Note: the PDK is modified. The flow below ran on ASAP7 with modified .lib files, in which the cells' delays, pin capacitances and power were randomly rescaled. The results are therefore not those of the original ASAP7. The other PDK files (.lef, .gds, wire RC) are unchanged.

[src/rtl/magnitude_squared_cal_pkg.sv]
// Shared constants, state type and helpers for the I^2 + Q^2 unit and its sqrt consumer.
// MAG_SQ_RADIX4_EN selects two multiplier bits per iteration instead of one.
package magnitude_squared_cal_pkg;

    localparam int DATA_WIDTH_DEF   = 71;
    localparam int MAG_SQ_OUT_WIDTH = 2 * DATA_WIDTH_DEF;
    localparam int ITER_CNT_W       = $clog2(DATA_WIDTH_DEF);

`ifdef MAG_SQ_RADIX4_EN
    localparam int RADIX_BITS = 2;
`else
    localparam int RADIX_BITS = 1;
`endif

    typedef enum logic [1:0] {
        IDLE,
        SQ_I,
        SQ_Q,
        DONE
    } mag_sq_state_e;

    // Iterations needed to consume a dw-bit multiplier at RADIX_BITS bits per step.
    function automatic int iter_count(input int dw);
        return (dw + RADIX_BITS - 1) / RADIX_BITS;
    endfunction

endpackage

[src/rtl/magnitude_squared_cal_square_accum_step.sv]
// One shift-add squaring step: acc_o = acc_i + (digit * operand) << shift.
// The digit covers radix-2 (0/1) and radix-4 (0..3) so one adder serves both builds.
module square_accum_step #(
    parameter int DW = 71,
    parameter int AW = 142,
    parameter int SW = 8
) (
    input  logic [DW-1:0] op_i,
    input  logic [DW+1:0] op3_i,
    input  logic [1:0]    digit_i,
    input  logic [SW-1:0] shift_i,
    input  logic [AW-1:0] acc_i,
    output logic [AW-1:0] acc_o
);
    localparam int EW = DW + 2;

    logic [EW-1:0] addend;

    always_comb begin
        addend = '0;
        unique case (digit_i)
            2'd1:    addend = EW'(op_i);
            2'd2:    addend = EW'({op_i, 1'b0});
            2'd3:    addend = op3_i;
            default: addend = '0;
        endcase
        acc_o = acc_i + (AW'(addend) << shift_i);
    end

endmodule

[src/rtl/magnitude_squared_cal.sv]
// Iterative I^2 + Q^2 with valid/ready handshakes; one shared accumulator adder.
// Define MAG_SQ_RADIX4_EN for two multiplier bits per cycle (same results, half latency).
module magnitude_squared_cal
    import magnitude_squared_cal_pkg::*;
#(
    parameter  int DATA_WIDTH = DATA_WIDTH_DEF,
    localparam int OUT_WIDTH  = 2 * DATA_WIDTH
) (
    input  logic                         clock,
    input  logic                         reset,
    input  logic                         enable,
    input  logic signed [DATA_WIDTH-1:0] inputI,
    input  logic signed [DATA_WIDTH-1:0] inputQ,
    output logic                         ready,
    output logic                         outputValid,
    input  logic                         outputReady,
    output logic        [OUT_WIDTH-1:0]  outputData
);
    localparam int         ITERS      = iter_count(DATA_WIDTH);
    localparam int         MULT_W     = ITERS * RADIX_BITS;
    localparam int         CNT_W      = $clog2(DATA_WIDTH);
    localparam int         SH_W       = $clog2(OUT_WIDTH);
    localparam logic [1:0] DIGIT_MASK = (RADIX_BITS == 2) ? 2'b11 : 2'b01;

    mag_sq_state_e         state_q;
    logic [DATA_WIDTH-1:0] abs_i_q, abs_q_q, abs_i_d, abs_q_d;
    logic [OUT_WIDTH-1:0]  acc_q, acc_d, data_q;
    logic [CNT_W-1:0]      cnt_q;
    logic                  accept, last;

    logic [DATA_WIDTH-1:0] op;
    logic [DATA_WIDTH+1:0] op3;
    logic [MULT_W-1:0]     mult;
    logic [SH_W-1:0]       shift;
    logic [1:0]            digit;

    // Magnitudes as unsigned; the most negative value maps to 2^(W-1), which still fits.
    assign abs_i_d = inputI[DATA_WIDTH-1] ? $unsigned(-inputI) : $unsigned(inputI);
    assign abs_q_d = inputQ[DATA_WIDTH-1] ? $unsigned(-inputQ) : $unsigned(inputQ);

    assign ready       = (state_q == IDLE) || ((state_q == DONE) && outputReady);
    assign accept      = enable && ready;
    assign outputValid = (state_q == DONE);
    assign outputData  = data_q;

    assign op    = (state_q == SQ_Q) ? abs_q_q : abs_i_q;
    assign mult  = MULT_W'(op);
    assign shift = SH_W'(cnt_q) * SH_W'(RADIX_BITS);
    assign digit = 2'(mult >> shift) & DIGIT_MASK;
    assign last  = (cnt_q == CNT_W'(ITERS - 1));

`ifdef MAG_SQ_RADIX4_EN
    logic [DATA_WIDTH+1:0] op3_i_q, op3_q_q;

    always_ff @(posedge clock) begin
        if (reset) begin
            op3_i_q <= '0;
            op3_q_q <= '0;
        end else if (accept) begin
            op3_i_q <= {abs_i_d, 1'b0} + (DATA_WIDTH + 2)'(abs_i_d);
            op3_q_q <= {abs_q_d, 1'b0} + (DATA_WIDTH + 2)'(abs_q_d);
        end
    end

    assign op3 = (state_q == SQ_Q) ? op3_q_q : op3_i_q;
`else
    assign op3 = '0;
`endif

    square_accum_step #(
        .DW (DATA_WIDTH),
        .AW (OUT_WIDTH),
        .SW (SH_W)
    ) u_step (
        .op_i    (op),
        .op3_i   (op3),
        .digit_i (digit),
        .shift_i (shift),
        .acc_i   (acc_q),
        .acc_o   (acc_d)
    );

    always_ff @(posedge clock) begin
        if (reset) begin
            state_q <= IDLE;
            abs_i_q <= '0;
            abs_q_q <= '0;
            acc_q   <= '0;
            cnt_q   <= '0;
            data_q  <= '0;
        end else begin
            unique case (state_q)
                IDLE, DONE: begin
                    if (accept) begin
                        abs_i_q <= abs_i_d;
                        abs_q_q <= abs_q_d;
                        acc_q   <= '0;
                        cnt_q   <= '0;
                        state_q <= SQ_I;
                    end else if (state_q == DONE && outputReady) begin
                        state_q <= IDLE;
                    end
                end
                SQ_I: begin
                    acc_q <= acc_d;
                    if (last) begin
                        cnt_q   <= '0;
                        state_q <= SQ_Q;
                    end else begin
                        cnt_q <= cnt_q + 1'b1;
                    end
                end
                SQ_Q: begin
                    acc_q <= acc_d;
                    if (last) begin
                        cnt_q   <= '0;
                        data_q  <= acc_d;
                        state_q <= DONE;
                    end else begin
                        cnt_q <= cnt_q + 1'b1;
                    end
                end
                default: state_q <= IDLE;
            endcase
        end
    end

endmodule
[config.mk]
export PLATFORM = asap7
export DESIGN_NAME = magnitude_squared_cal
export DESIGN_NICKNAME = d
export VERILOG_FILES = /design/src/rtl/magnitude_squared_cal_pkg.sv /design/src/rtl/magnitude_squared_cal_square_accum_step.sv /design/src/rtl/magnitude_squared_cal.sv
export SDC_FILE = /design/constraint.sdc
export NUM_CORES = 2
export LEC_CHECK = 0
export ABC_AREA = 1
export BC_NLDM_LIB_FILES = /design/modified/asap7sc7p5t_AO_RVT_FF_nldm_211120.lib /design/modified/asap7sc7p5t_INVBUF_RVT_FF_nldm_220122.lib /design/modified/asap7sc7p5t_OA_RVT_FF_nldm_211120.lib /design/modified/asap7sc7p5t_SIMPLE_RVT_FF_nldm_211120.lib /design/modified/asap7sc7p5t_SEQ_RVT_FF_nldm_220123.lib
export BUFFER_PORTS_ARGS = -buffer_cell BUFx2_ASAP7_75t_R
export CAP_MARGIN = 40
export CORE_MARGIN = 1.2
export CORE_UTILIZATION = 63
export CORNER = BC
export CTS_CLUSTER_SIZE = 14
export DETAILED_ROUTE_END_ITERATION = 8
export PLACE_DENSITY = 0.84
export SYNTH_ARGS = -nofsm -noshare
export SYNTH_HDL_FRONTEND = slang
export SYNTH_SLANG_ARGS = --single-unit
[constraint.sdc]
# times in ps, capacitances in fF
create_clock -name clock -period 650 [get_ports clock]
set_input_delay 65 -clock clock [delete_from_list [all_inputs] [get_ports clock]]
set_output_delay 65 -clock clock [all_outputs]
set_load 3 [all_outputs]
[asap7_excerpts/config.mk]
# From asap7/config.mk (excerpt)
# The design's config.mk overrides what is set with ?=.
export DONT_USE_CELLS          = *x1p*_ASAP7* *xp*_ASAP7*
export DONT_USE_CELLS          += SDF* ICG*
export IO_PLACER_H             ?= M4
export IO_PLACER_V             ?= M5
export PLACE_DENSITY ?= 0.60
export MIN_ROUTING_LAYER       ?= M2
export MIN_CLK_ROUTING_LAYER   ?= M4
export MAX_ROUTING_LAYER       ?= M7
[asap7_excerpts/tech.lef]
# From asap7/lef/asap7_tech_1x_201209.lef (excerpt)
LAYER M1
  TYPE ROUTING ;
  DIRECTION VERTICAL ;
  PITCH 0.036 ;
  WIDTH 0.018 ;
END M1
LAYER M2
  TYPE ROUTING ;
  DIRECTION HORIZONTAL ;
  WIDTH 0.018 ;
  PITCH 0.045 0.036 ;
END M2
LAYER M3
  TYPE ROUTING ;
  DIRECTION VERTICAL ;
  PITCH 0.036 ;
  WIDTH 0.018 ;
END M3
LAYER M4
  TYPE ROUTING ;
  DIRECTION HORIZONTAL ;
  PITCH 0.048 ;
  WIDTH 0.024 ;
END M4
LAYER M5
  TYPE ROUTING ;
  DIRECTION VERTICAL ;
  PITCH 0.048 ;
  WIDTH 0.024 ;
END M5
LAYER M6
  TYPE ROUTING ;
  DIRECTION HORIZONTAL ;
  PITCH 0.064 ;
  WIDTH 0.032 ;
END M6
LAYER M7
  TYPE ROUTING ;
  DIRECTION VERTICAL ;
  PITCH 0.064 ;
  WIDTH 0.032 ;
  TYPE ROUTING ;
  DIRECTION VERTICAL ;
END M7
# From asap7/lef/asap7sc7p5t_28_R_1x_220121a.lef (excerpt)
SITE asap7sc7p5t
  CLASS CORE ;
  SIZE 0.054 BY 0.270 ;
END asap7sc7p5t
[asap7_excerpts/setRC.tcl]
# From asap7/setRC.tcl (excerpt)
# Resistance in kohm and capacitance in fF, per um of wire. Final timing uses extracted values instead.
set_layer_rc -layer M2 -resistance 4.62311E-02 -capacitance 1.84542E-01
set_layer_rc -layer M3 -resistance 3.63251E-02 -capacitance 1.53955E-01
set_layer_rc -layer M4 -resistance 2.03083E-02 -capacitance 1.89434E-01
set_layer_rc -layer M5 -resistance 1.93005E-02 -capacitance 1.71593E-01
set_layer_rc -layer M6 -resistance 1.18619E-02 -capacitance 1.76146E-01
set_layer_rc -layer M7 -resistance 1.25311E-02 -capacitance 1.47030E-01
set_wire_rc -signal -resistance 3.23151E-02 -capacitance 1.73323E-01
set_wire_rc -clock -resistance 5.13971E-02 -capacitance 1.44549E-01
[asap7_excerpts/modified/cells.lib]
/* Modified .lib (not the original ASAP7 values) */
/* Excerpt of the modified library that the flow read. Cells: for some kinds of gate, the type with
   the most instances after synthesis. It also covers part of the worst setup path after synthesis.
   Some of that path's arcs have their delay table, with only the index points near the path's slews
   and loads. Where several tables fit an arc's edges, the slowest sets its delay; tables that set
   no delay on this path are left out. Further tables are examples, with their first few index
   points only. All files have the units and conditions of the first. Other cells, attributes and
   tables are omitted. */
/* /design/modified/asap7sc7p5t_AO_RVT_FF_nldm_211120.lib (modified) */
library (asap7sc7p5t_AO_RVT_FF_nldm_211120) {
  delay_model : table_lookup;
  capacitive_load_unit (1,ff);
  leakage_power_unit : "1pW";
  time_unit : "1ps";
  voltage_unit : "1V";
  nom_voltage : 0.77;
  lu_table_template (delay_template_7x7_x1) {
    variable_1 : input_net_transition;
    variable_2 : total_output_net_capacitance;
  }
  power_lut_template (power_template_7x7_x1) {
    variable_1 : input_transition_time;
    variable_2 : total_output_net_capacitance;
  }
  cell (AOI21x1_ASAP7_75t_R) {
    area : 0.11664;
    leakage_power () {
      value : 60.5944;
    }
    pin (Y) {
      direction : output;
      function : "(!A1 * !B) + (!A2 * !B)";
      timing () {
        related_pin : "A1";
        timing_sense : negative_unate;
        timing_type : combinational;
        cell_rise (delay_template_7x7_x1) {
          index_1 ("5, 10");
          index_2 ("0.36, 0.72");
          values ( \
            "5.43101, 6.37398", \
            "6.2866, 7.33489" \
          );
        }
      }
      internal_power () {
        related_pin : "B";
        when : "(!A1 * !A2)";
        rise_power (power_template_7x7_x1) {
          index_1 ("5, 10");
          index_2 ("0.36, 0.72, 1.44");
          values ( \
            "0.305312, 0.309807, 0.314479", \
            "0.300174, 0.302668, 0.307067" \
          );
        }
      }
    }
    pin (A1) {
      direction : input;
      capacitance : 1.01663;
    }
    pin (A2) {
      direction : input;
      capacitance : 0.893611;
    }
    pin (B) {
      direction : input;
      capacitance : 1.01813;
    }
  }
}
/* /design/modified/asap7sc7p5t_INVBUF_RVT_FF_nldm_220122.lib (modified) */
library (asap7sc7p5t_INVBUF_RVT_FF_nldm_211120) {
  lu_table_template (delay_template_7x7_x1) {
    variable_1 : input_net_transition;
    variable_2 : total_output_net_capacitance;
  }
  cell (BUFx12f_ASAP7_75t_R) {
    area : 0.26244;
    pin (Y) {
      direction : output;
      function : "A";
      timing () {
        related_pin : "A";
        timing_sense : positive_unate;
        timing_type : combinational;
        cell_fall (delay_template_7x7_x1) {
          index_1 ("5, 10, 20");
          index_2 ("5.76, 11.52");
          values ( \
            "12.007, 13.7189", \
            "13.5777, 15.2909", \
            "16.5274, 18.2539" \
          );
        }
      }
    }
    pin (A) {
      direction : input;
      capacitance : 2.75786;
    }
  }
  cell (BUFx2_ASAP7_75t_R) {
    area : 0.0729;
    leakage_power () {
      value : 60.885;
    }
    pin (Y) {
      direction : output;
      function : "A";
    }
    pin (A) {
      direction : input;
      capacitance : 0.611665;
    }
  }
  cell (INVx1_ASAP7_75t_R) {
    area : 0.04374;
    leakage_power () {
      value : 39.4656;
    }
    pin (Y) {
      direction : output;
      function : "!A";
    }
    pin (A) {
      direction : input;
      capacitance : 0.635856;
    }
  }
  cell (INVx2_ASAP7_75t_R) {
    area : 0.05832;
    pin (Y) {
      direction : output;
      function : "!A";
      timing () {
        related_pin : "A";
        timing_sense : negative_unate;
        timing_type : combinational;
        cell_rise (delay_template_7x7_x1) {
          index_1 ("5, 10, 20, 40");
          index_2 ("1.44, 2.88");
          values ( \
            "3.8151, 5.33139", \
            "4.89641, 6.65283", \
            "6.44198, 8.78506", \
            "8.56284, 11.6619" \
          );
        }
      }
    }
    pin (A) {
      direction : input;
      capacitance : 1.22802;
    }
  }
}
/* /design/modified/asap7sc7p5t_OA_RVT_FF_nldm_211120.lib (modified) */
library (asap7sc7p5t_OA_RVT_FF_nldm_211120) {
  lu_table_template (delay_template_7x7_x1) {
    variable_1 : input_net_transition;
    variable_2 : total_output_net_capacitance;
  }
  cell (OAI21x1_ASAP7_75t_R) {
    area : 0.11664;
    leakage_power () {
      value : 83.3329;
    }
    pin (Y) {
      direction : output;
      function : "(!A1 * !A2) + (!B)";
      timing () {
        related_pin : "B";
        timing_sense : negative_unate;
        timing_type : combinational;
        when : "(!A1 * A2)";
        cell_fall (delay_template_7x7_x1) {
          index_1 ("5, 10");
          index_2 ("1.44, 2.88");
          values ( \
            "8.50429, 11.6536", \
            "10.023, 13.1585" \
          );
        }
      }
    }
    pin (A1) {
      direction : input;
      capacitance : 0.966584;
    }
    pin (A2) {
      direction : input;
      capacitance : 0.841558;
    }
    pin (B) {
      direction : input;
      capacitance : 1.07553;
    }
  }
}
/* /design/modified/asap7sc7p5t_SIMPLE_RVT_FF_nldm_211120.lib (modified) */
library (asap7sc7p5t_SIMPLE_RVT_FF_nldm_250407) {
  lu_table_template (delay_template_7x7) {
    variable_1 : input_net_transition;
    variable_2 : total_output_net_capacitance;
  }
  power_lut_template (power_template_7x7) {
    variable_1 : input_transition_time;
    variable_2 : total_output_net_capacitance;
  }
  cell (AND2x2_ASAP7_75t_R) {
    area : 0.08748;
    cell_leakage_power : 86.82;
    leakage_power () {
      value : 86.82;
    }
    pin (Y) {
      direction : output;
      function : "(A * B)";
      timing () {
        related_pin : "A";
        timing_sense : positive_unate;
        timing_type : combinational;
        cell_fall (delay_template_7x7) {
          index_1 ("10, 20");
          index_2 ("1.44, 2.88");
          values ( \
            "15.5004, 17.6213", \
            "18.6268, 20.7487" \
          );
        }
      }
    }
    pin (A) {
      direction : input;
      capacitance : 0.559872;
    }
    pin (B) {
      direction : input;
      capacitance : 0.571241;
    }
  }
  cell (MAJx2_ASAP7_75t_R) {
    area : 0.13122;
    cell_leakage_power : 123.116;
    leakage_power () {
      value : 123.116;
    }
    pin (Y) {
      direction : output;
      function : "(A * B) + (A * C) + (B * C)";
      timing () {
        related_pin : "A";
        timing_sense : positive_unate;
        timing_type : combinational;
        cell_rise (delay_template_7x7) {
          index_1 ("5, 10");
          index_2 ("1.44, 2.88, 5.76");
          values ( \
            "10.2149, 11.7953, 14.4989", \
            "11.1027, 12.6807, 15.3777" \
          );
        }
      }
    }
    pin (A) {
      direction : input;
      capacitance : 0.679892;
    }
    pin (B) {
      direction : input;
      capacitance : 1.28822;
    }
    pin (C) {
      direction : input;
      capacitance : 1.10937;
    }
  }
  cell (NAND2x1_ASAP7_75t_R) {
    area : 0.08748;
    cell_leakage_power : 73.0228;
    leakage_power () {
      value : 73.0228;
    }
    pin (Y) {
      direction : output;
      function : "(!A) + (!B)";
      timing () {
        related_pin : "B";
        timing_sense : negative_unate;
        timing_type : combinational;
        cell_fall (delay_template_7x7) {
          index_1 ("10, 20");
          index_2 ("0.72, 1.44");
          values ( \
            "5.03383, 6.51795", \
            "6.09644, 8.06652" \
          );
        }
      }
      internal_power () {
        related_pin : "B";
        rise_power (power_template_7x7) {
          index_1 ("5, 10, 20");
          index_2 ("0.72, 1.44, 2.88");
          values ( \
            "0.372948, 0.407753, 0.439599", \
            "0.340151, 0.370348, 0.405471", \
            "0.328556, 0.346621, 0.370856" \
          );
        }
      }
    }
    pin (A) {
      direction : input;
      capacitance : 0.863184;
    }
    pin (B) {
      direction : input;
      capacitance : 0.86444;
    }
  }
  cell (NOR2x1_ASAP7_75t_R) {
    area : 0.08748;
    cell_leakage_power : 48.1665;
    leakage_power () {
      value : 48.1665;
    }
    pin (Y) {
      direction : output;
      function : "(!A * !B)";
    }
    pin (A) {
      direction : input;
      capacitance : 1.01318;
    }
    pin (B) {
      direction : input;
      capacitance : 1.0269;
    }
  }
  cell (NOR2x2_ASAP7_75t_R) {
    area : 0.1458;
    pin (Y) {
      direction : output;
      function : "(!A * !B)";
      timing () {
        related_pin : "B";
        timing_sense : negative_unate;
        timing_type : combinational;
        cell_rise (delay_template_7x7) {
          index_1 ("5, 10, 20, 40");
          index_2 ("1.44, 2.88");
          values ( \
            "6.27286, 8.3116", \
            "7.70476, 9.8669", \
            "9.53525, 12.3992", \
            "11.9916, 15.7042" \
          );
        }
      }
    }
    pin (A) {
      direction : input;
      capacitance : 1.96073;
    }
    pin (B) {
      direction : input;
      capacitance : 2.07072;
    }
  }
  cell (OR3x1_ASAP7_75t_R) {
    area : 0.08748;
    cell_leakage_power : 53.877;
    leakage_power () {
      value : 53.877;
    }
    pin (Y) {
      direction : output;
      function : "(A) + (B) + (C)";
      timing () {
        related_pin : "C";
        timing_sense : positive_unate;
        timing_type : combinational;
        cell_fall (delay_template_7x7) {
          index_1 ("5, 10, 20");
          index_2 ("0.72, 1.44");
          values ( \
            "12.0463, 13.6123", \
            "12.5858, 14.1511", \
            "13.6245, 15.1826" \
          );
        }
      }
    }
    pin (A) {
      direction : input;
      capacitance : 0.483734;
    }
    pin (B) {
      direction : input;
      capacitance : 0.453758;
    }
    pin (C) {
      direction : input;
      capacitance : 0.478238;
    }
  }
  cell (XOR2x2_ASAP7_75t_R) {
    area : 0.16038;
    cell_leakage_power : 187.687;
    leakage_power () {
      value : 187.687;
    }
    pin (Y) {
      direction : output;
      function : "(A * !B) + (!A * B)";
      timing () {
        related_pin : "A";
        timing_sense : non_unate;
        timing_type : combinational;
        cell_rise (delay_template_7x7) {
          index_1 ("5, 10");
          index_2 ("2.88, 5.76");
          values ( \
            "14.3537, 16.8131", \
            "15.176, 17.6349" \
          );
        }
      }
    }
    pin (A) {
      direction : input;
      capacitance : 0.796661;
    }
    pin (B) {
      direction : input;
      capacitance : 0.865392;
    }
  }
}
/* /design/modified/asap7sc7p5t_SEQ_RVT_FF_nldm_220123.lib (modified) */
library (asap7sc7p5t_SEQ_RVT_FF_nldm_220123) {
  lu_table_template (delay_template_7x7) {
    variable_1 : input_net_transition;
    variable_2 : total_output_net_capacitance;
  }
  power_lut_template (passive_power_template_7x1) {
    variable_1 : input_transition_time;
  }
  cell (DFFHQNx1_ASAP7_75t_R) {
    area : 0.2916;
    leakage_power () {
      value : 143.163;
    }
    pin (QN) {
      direction : output;
      function : "IQN";
      timing () {
        related_pin : "CLK";
        timing_sense : non_unate;
        timing_type : rising_edge;
        cell_fall (delay_template_7x7) {
          index_1 ("5, 10");
          index_2 ("2.88, 5.76");
          values ( \
            "42.3968, 51.434", \
            "43.9569, 52.9931" \
          );
        }
      }
    }
    pin (CLK) {
      direction : input;
      capacitance : 0.52723;
      internal_power () {
        when : "(!D * !QN)";
        fall_power (passive_power_template_7x1) {
          index_1 ("5, 10");
          values ( \
            "1.00731, 0.999183" \
          );
        }
      }
    }
    pin (D) {
      direction : input;
      capacitance : 0.627563;
    }
    ff (IQN,IQNN) {
      clocked_on : "CLK";
      next_state : "!D";
    }
  }
}
# results with the modified .lib
Word level (Yosys, flattened, before mapping) --
Index checks and enable logic that the tools add are counted.
Cells by class: $add $sub $neg 4, equal/unequal tests 8, shift-type cells 2, mux-type cells 14, reductions and logical operators 9
Operator list (count):
- $mux W71 | 4
- $pmux W142 S2 | 1
- $add A142 B142 Y142 | 1
- $mux W142 | 1
- $neg A71 Y71 | 2
- $shl A71 B7 Y142 | 1
- $shr A71 B7 Y1 | 1
- $mux W7 | 2
- $pmux W7 S2 | 1
- $mux W2 | 4
- $add A7 B1 Y7 const B | 1
- $eq A7 B7 Y1 const B | 1
- $ne A2 B2 Y1 const B | 3
- $pmux W2 S3 | 1
- $eq A2 B2 Y1 const B | 2
- $reduce_and A2 Y1 | 2
- $reduce_or A2 Y1 | 2
- $ne A3 B3 Y1 const B | 1
- $reduce_and A3 Y1 | 1
- $eq A2 B1 Y1 const B | 1
- $logic_and A1 B1 Y1 | 2
- $logic_not A2 Y1 | 1
- $logic_or A1 B1 Y1 | 1
Storage, ports and cells: flip-flop bits (word level) 435, logic and storage cells 43

Logic depth before layout (Yosys ltp) --
word-level depth 7, depth in mapped cells 44, mapped depth without buffers 43

Hierarchy --
Synthesis repeated with hierarchy kept, for this count alone.
Second synthesis, totals: cells, all modules 7775, area total of the unflattened synthesis 860.030 sq um
Modules (own cells, without submodules):
- square_accum_step | instances 1, cells an instance 4800, area an instance 500.356 sq um, sequential area each 0.000 sq um
- magnitude_squared_cal | instances 1, cells an instance 2975, area an instance 359.674 sq um, sequential area each 126.846 sq um

Worst setup path after synthesis --
No wires, ideal clock.
path kind register to register, from register state_q[1], to register data_q[136], in the netlist outputData[136], library setup time 15.6 ps, arrival time 477.2 ps, data required time 634.4 ps, slack 157.2 ps, cell stages (with the launch flop) 40, cells stage by stage DFFHQNx1 > INVx3 > NAND2x2 > BUFx12f > BUFx6f > NAND2x1 > OAI21x1 > AND2x2 > OR3x1 > NAND3x1 > NAND2x1 > NAND2x1 > NAND2x1 > NAND2x1 > NAND2x2 > BUFx12f > BUFx6f > NAND3x1 > [... 4 more ...] > NAND2x1 > AOI21x1 > NAND2x1 > NAND2x1 > XOR2x2 > NOR2x2 > NAND2x1 > INVx1 > NAND2x1 > NOR2x1 > INVx2 > NOR2x1 > AND2x2 > NAND2x1 > NAND2x1 > XOR2x2 > NOR2x2 > NOR2x2
Between the ends: longest elaborated chain between the ends 6, elaborated cells on any way between the ends 7
Ends and longest elaborated chain:
- start: declaration | line magnitude_squared_cal.sv:25 | mag_sq_state_e state_q;
- start signal: assignment | line magnitude_squared_cal.sv:85 | state_q <= IDLE;
- start signal: assignment | line magnitude_squared_cal.sv:99 | state_q <= SQ_I;
- start signal: assignment | line magnitude_squared_cal.sv:101 | state_q <= IDLE;
- $eq A2 B2 Y1 (*) | line magnitude_squared_cal.sv:46, magnitude_squared_cal.sv:92
- $mux W71 | line magnitude_squared_cal.sv:46 | assign op = (state_q == SQ_Q) ? abs_q_q : abs_i_q;
- $shr A71 B7 Y1 | line magnitude_squared_cal.sv:49 | assign digit = 2'(mult >> shift) & DIGIT_MASK;
- $mux W71 | line magnitude_squared_cal_square_accum_step.sv:21 | unique case (digit_i)
- $shl A71 B7 Y142 | line magnitude_squared_cal_square_accum_step.sv:27 | acc_o = acc_i + (AW'(addend) << shift_i);
- $add A142 B142 Y142 | line magnitude_squared_cal_square_accum_step.sv:27
- end signal: assignment | line magnitude_squared_cal.sv:90 | data_q <= '0;
- end signal: assignment | line magnitude_squared_cal.sv:117 | data_q <= acc_d;
- end: declaration | line magnitude_squared_cal.sv:27 | logic [OUT_WIDTH-1:0] acc_q, acc_d, data_q;
Every way passes the cells marked *; elsewhere a longest branch is shown, timed or not. A chain may end at the register's enable or synchronous reset.

Worst setup path in the final report --
from register state_q[1], to register acc_q[138]
Between the ends: longest elaborated chain between the ends 7, elaborated cells on any way between the ends 16
Ends and longest elaborated chain:
- $eq A2 B2 Y1 | line magnitude_squared_cal.sv:46, magnitude_squared_cal.sv:92
- $mux W71 | line magnitude_squared_cal.sv:46
- $shr A71 B7 Y1 | line magnitude_squared_cal.sv:49
- $mux W71 | line magnitude_squared_cal_square_accum_step.sv:21
- $shl A71 B7 Y142 | line magnitude_squared_cal_square_accum_step.sv:27
- $add A142 B142 Y142 | line magnitude_squared_cal_square_accum_step.sv:27
- $pmux W142 S2 | line magnitude_squared_cal.sv:92 | unique case (state_q)
- end signal: assignment | line magnitude_squared_cal.sv:88 | acc_q <= '0;
- end signal: assignment | line magnitude_squared_cal.sv:97 | acc_q <= '0;
- end signal: assignment | line magnitude_squared_cal.sv:105 | acc_q <= acc_d;
- end: declaration | line magnitude_squared_cal.sv:27
Parallel ways exist; a longest one is shown, timed or not.

The excerpt's cells in the synthesized netlist --
Instances and area:
- NAND2x1 | count 1350, area of all instances 118.098 sq um
- AOI21x1 | count 995, area of all instances 116.057 sq um
- INVx1 | count 893, area of all instances 39.060 sq um
- NOR2x1 | count 458, area of all instances 40.066 sq um
- DFFHQNx1 | count 435, area of all instances 126.846 sq um
- XOR2x2 | count 413, area of all instances 66.237 sq um
- BUFx2 | count 313, area of all instances 22.818 sq um
- OAI21x1 | count 292, area of all instances 34.059 sq um
- OR3x1 | count 222, area of all instances 19.421 sq um
- AND2x2 | count 200, area of all instances 17.496 sq um
- MAJx2 | count 58, area of all instances 7.611 sq um
- NOR2x2 | count 28, area of all instances 4.082 sq um
- INVx2 | count 6, area of all instances 0.350 sq um
- BUFx12f | count 2, area of all instances 0.525 sq um
- other types (24) | count 1331, area of all instances 157.522 sq um
- total | count 6996, area of all instances 770.247 sq um

Slew, load and delay along the worst setup path after synthesis --
No wires, ideal clock.
Start of the path: path kind register to register, clock arrival at the launching flip-flop 0.0 ps
Arcs:
- DFFHQNx1 | arc CLK to QN, edge in and out rise to fall, input slew 0.0 ps, output load 4.63 fF, cell delay 46.3 ps, output arrival 46.3 ps
- INVx3 | arc A to Y, edge in and out fall to rise, input slew 33.6 ps, output load 5.16 fF, cell delay 11.8 ps, output arrival 58.1 ps
- NAND2x2 | arc B to Y, edge in and out rise to fall, input slew 14.4 ps, output load 4.59 fF, cell delay 9.0 ps, output arrival 67.1 ps
- BUFx12f | arc A to Y, edge in and out fall to fall, input slew 12.1 ps, output load 10.46 fF, cell delay 15.6 ps, output arrival 82.7 ps
- BUFx6f | arc A to Y, edge in and out fall to fall, input slew 8.7 ps, output load 8.64 fF, cell delay 15.6 ps, output arrival 98.3 ps
- NAND2x1 | arc B to Y, edge in and out fall to rise, input slew 10.5 ps, output load 1.08 fF, cell delay 7.3 ps, output arrival 105.6 ps
- OAI21x1 | arc B to Y, edge in and out rise to fall, input slew 9.6 ps, output load 2.60 fF, cell delay 12.4 ps, output arrival 118.0 ps
- AND2x2 | arc A to Y, edge in and out fall to fall, input slew 18.2 ps, output load 0.48 fF, cell delay 16.6 ps, output arrival 134.6 ps
- OR3x1 | arc C to Y, edge in and out fall to fall, input slew 4.9 ps, output load 1.14 fF, cell delay 12.9 ps, output arrival 147.6 ps
- NAND3x1 | arc A to Y, edge in and out fall to rise, input slew 6.5 ps, output load 0.86 fF, cell delay 6.5 ps, output arrival 154.1 ps
- NAND2x1 | arc B to Y, edge in and out rise to fall, input slew 16.9 ps, output load 0.84 fF, cell delay 6.1 ps, output arrival 160.1 ps
- NAND2x1 | arc A to Y, edge in and out fall to rise, input slew 7.6 ps, output load 0.86 fF, cell delay 7.3 ps, output arrival 167.4 ps
- [... 16 more ...]
- NAND2x1 | arc A to Y, edge in and out fall to rise, input slew 11.9 ps, output load 2.58 fF, cell delay 12.3 ps, output arrival 373.9 ps
- INVx1 | arc A to Y, edge in and out rise to fall, input slew 17.1 ps, output load 0.86 fF, cell delay 5.8 ps, output arrival 379.7 ps
- NAND2x1 | arc B to Y, edge in and out fall to rise, input slew 6.8 ps, output load 3.02 fF, cell delay 10.7 ps, output arrival 390.4 ps
- NOR2x1 | arc B to Y, edge in and out rise to fall, input slew 18.7 ps, output load 2.06 fF, cell delay 13.3 ps, output arrival 403.7 ps
- INVx2 | arc A to Y, edge in and out fall to rise, input slew 17.2 ps, output load 2.05 fF, cell delay 6.9 ps, output arrival 410.7 ps
- NOR2x1 | arc B to Y, edge in and out rise to fall, input slew 8.3 ps, output load 1.57 fF, cell delay 9.1 ps, output arrival 419.8 ps
- AND2x2 | arc A to Y, edge in and out fall to fall, input slew 13.9 ps, output load 0.84 fF, cell delay 15.8 ps, output arrival 435.6 ps
- NAND2x1 | arc A to Y, edge in and out fall to rise, input slew 5.6 ps, output load 0.86 fF, cell delay 6.8 ps, output arrival 442.4 ps
- NAND2x1 | arc A to Y, edge in and out rise to fall, input slew 8.4 ps, output load 0.80 fF, cell delay 5.2 ps, output arrival 447.6 ps
- XOR2x2 | arc A to Y, edge in and out fall to rise, input slew 6.4 ps, output load 2.93 fF, cell delay 14.6 ps, output arrival 462.2 ps
- NOR2x2 | arc B to Y, edge in and out rise to fall, input slew 7.4 ps, output load 2.07 fF, cell delay 7.5 ps, output arrival 469.8 ps
- NOR2x2 | arc B to Y, edge in and out fall to rise, input slew 16.3 ps, output load 0.63 fF, cell delay 7.4 ps, output arrival 477.2 ps
At the end point: arrival time 477.2 ps, data required time 634.4 ps, slack 157.2 ps

# results with the modified .lib
==> results by stage <==
Outcome:
- The run finished, with violations left.
- The checks that failed: slew limit.

Pwr:
- Cell internal power was estimated by the tool at 3.91 mW.
- The clock group share of total power is 15.3%.
- The ratio of total power to cell area is 8090 nW/um2.
- The completed layout was analyzed and its total power is 6.48 mW.
- For this design the total switching power over the nets is 2.56 mW.
- The leakage power is 519 nW.
- The combinational group share of total power is 56.8%.
- The peak supply drop is 0.00542 V.
- Net switching is 39.6% of the power.
- The share of total power dissipated in sequential elements is 27.9%.

Setup path:
- In this run the worst path has a maximum fanout of 54.
- The library cell appearing most often on the critical path is NAND2x1_ASAP7_75t_R.
- STA classifies the critical path endpoint as a flip-flop.
- The arrival time of data at the critical path endpoint is 700 ps.
- For this run, the slowest stage of the critical path takes 51 ps.
- The kind of critical path is reg2reg.
- The endpoint required time on the critical path is 711 ps.
- The worst setup path is launched from a flip-flop.
- The cell with the largest stage delay on the worst path is DFFHQNx2_ASAP7_75t_R.

Timing:
- Derived from the worst setup path, the maximum achievable clock frequency is 1.57 GHz.
- The minimum clock period is 639 ps.
- The final count of pins violating max slew is 12.
- Setup total negative slack on the finished layout was measured at 0 ps.
- Setup repair after global routing left no endpoint under its margin.
- The worst hold slack is 6.38 ps.
- For the pin with the worst max-slew slack, the measured transition is 324 ps.
- On the final layout, the worst clock skew is 8.37 ps.
- The count of endpoints failing hold in the final timing report came to 0.
- The final-report setup violation count is 0.
- The worst relative slew slack is -1.39%.
- The worst path uses 98.3% of the clock period.

Clock tree:
- The H-tree was split into 2 levels.
- Clock-pin slew was measured on the worst setup and hold paths at 11 ps.
- TritonCTS built the clock tree.
- The clock root buffer master is BUFx8_ASAP7_75t_R.
- The clock sink count is 435.
- Clock latency on the worst-skew pair, taken at its later pin, is 78 ps.
- The number of buffers inserted during clock tree synthesis is 37.
- The maximum root-to-sink buffer count is 3.

Cells and area:
- For this run, the share of the core covered by cells in the final layout is 66.4%.
- 0 antenna diodes ended up in the layout.
- The area of all placed cells without fillers is 801 um2.
- The fraction of final layout cells with drive strength greater than 1 is 21.9%.
- From synthesis to final layout, the design area changed by 3.98%.
- The final layout net count is 7256.

Floorplanning:
- The overall die width is 37.4 um.
- For this design the top-level I/O count stands at 290.
- Once the floorplan was initialized, standard cells occupied 63.9% of the core.
- The core region is 1210 um2.
- The site row count is 128.
- The die height is 37.4 um.
- The area of the die is 1400 um2.

Route:
- The routed design has 21600 um of wire.
- The total iterations of the first detailed-routing run is 4.
- The average wire length per cell after detail routing is 2.91 um.
- The DRC violation total after the first TritonRoute iteration is 1441.
- Dividing the detail-routed via count by the number of cells gives 8.34.
- The residual antenna-violating net count after detailed routing is 0.
- The number of remaining DRC errors is 0.
- The number of vias in the routed layout is 62000.

Logic synthesis:
- The most common cell in the synthesized netlist is NAND2x1_ASAP7_75t_R.
- The largest total area in the synthesized netlist belongs to DFFHQNx1_ASAP7_75t_R.
- Synthesis produced 6996 cells.
- The count of state elements after synthesis is 435.
- For this run, asynchronously set or reset flops after synthesis account for 0%.
- The synthesized design devotes to its leading area cell type 16.5% of total area.
- The mean instance size in the synthesized netlist is 0.110 um2.
- The count of synthesis-stage warnings from yosys is 1.
- The distinct cell type count of the synthesized netlist is 38.
- Sorting the synthesized cells by how often they occur yields 1350 x NAND2x1_ASAP7_75t_R, 995 x AOI21x1_ASAP7_75t_R, 893 x INVx1_ASAP7_75t_R.
- The synthesized netlist occupies a cell area of 770 um2.
- The main flop type after synthesis is DFFHQNx1_ASAP7_75t_R.
- The number of nets produced by synthesis is 7143.
- Yosys attributes the largest share of cell area to DFFHQNx1_ASAP7_75t_R 16%, NAND2x1_ASAP7_75t_R 15%, AOI21x1_ASAP7_75t_R 15%.
- The post-synthesis sequential area ratio is 16.5%.

GRT:
- Global routing consumed, over all layers together, 18.0% of the routing resources.
- The first-pass GRT wire length is 31200 um.
- Entering global routing, the biggest net connects 136 pins.
- The overflow left after global routing is 0.
- The number of global-route vias before repair is 54100.

Min path:
- In this run the worst hold path is classified as in2reg.

Flow run:
- Max-cap violations in this run came to 0.

Placement:
- The congestion estimate from routability-driven global placement came to 0.743.
- Input and output buffers added on the ports amount to 289.
- Once placement finished, the instance area stood at 781 um2.
- The post-detailed-placement half-perimeter wirelength is 17700 um.
## cell families (layout without fill, tap and decap cells)
kind of cell / Yosys count / count (layout) / share of synthesized area (%)
compound gates: 1854 / 1854 / 26.5
flops: 435 / 435 / 16.5
fa+ha+maj: 59 / 59 / 1.01
buf+inv: 1245 / 1361 / 8.61
simple gates: 2944 / 2944 / 37.9
xor+xnor: 459 / 459 / 9.56
## state kept, by name (all words and copies together), names as in the netlist
name and flops:
abs_q_q 71, cnt_q 7, abs_i_q 71, outputData 142
state_q 2, acc_q 142
## area by class of cell
type / count / area (um2)
inverters: 902 / 39.8
flip-flops and latches: 435 / 127
clock buffers: 40 / 11.6
multi-input cells: 5316 / 577
repair buffers: 417 / 35.0
clock inverters: 2 / 0.816
well taps: 321 / 9.36
fillers: 6252 / 405
## power groups by stage
stage,Sequential [mW],Clock (mW),Combinational [mW]
floorplan,1.82,0,3.28
global placement,1.85,0,3.55
detailed placement,1.85,0,3.59
CTS,1.81,0.986,3.61
global route,1.81,1.02,3.76
finish,1.81,0.989,3.68
## repair_timing
action                     4_1_cts  5_1_grt
setup buffers                    0        1
hold endpoints to repair        69        0
setup endpoints to repair        0       21
resized for setup                0        7
hold buffers                    70        0
## stage by stage
step / cells / setup slack (ps)
after floorplan: 6996 / 157
after global placement: 7310 / 38.3
after detailed placement: 7315 / 34.8
after CTS: 7427 / 25.4
after global routing: 7433 / 0.0216
final: 7433 / 11.1
## worst max-delay path: cells and delay by family, from the launching register on
kind            cells  cell delay (ps)
compound gates      7               96
simple gates       24              298
buf+inv             5              103
flops               1               51
xor+xnor            2               29
## worst paths after layout
check,from,end,slack [ps],cells past startpoint
max,state_q[1],acc_q[138],11,38
min,inputI[68],abs_i_q[70],6,3
max reg2reg,state_q[1],acc_q[138],11,38
min reg2reg,outputData[121],outputData[121],43,3
## layer usage
metal	GRT usage, %	routed length (um)	up-vias
M3	36.2	10300	5253
M5	5.70	1110	44
M2	39.0	6790	33100
M6	0.00885	36	14
M1	-	-	22900
M7	0.317	51	-
M4	6.57	3300	649
## placed cells by master (no fill, tap or decap), drive strengths merged, types with 86 or more instances in the layout
master / Yosys / final
OR3: 222 / 222
BUF: 343 / 457
DFFHQN: 435 / 435
AO21: 326 / 326
XOR2: 413 / 413
AND2: 200 / 200
OR2: 86 / 86
OR4: 86 / 86
AOI21: 995 / 995
NAND3: 393 / 393
NAND2: 1366 / 1366
INV: 902 / 902
OAI21: 292 / 292
OA21: 215 / 215
NOR2: 486 / 486
Power figures use the tool's default switching activity.
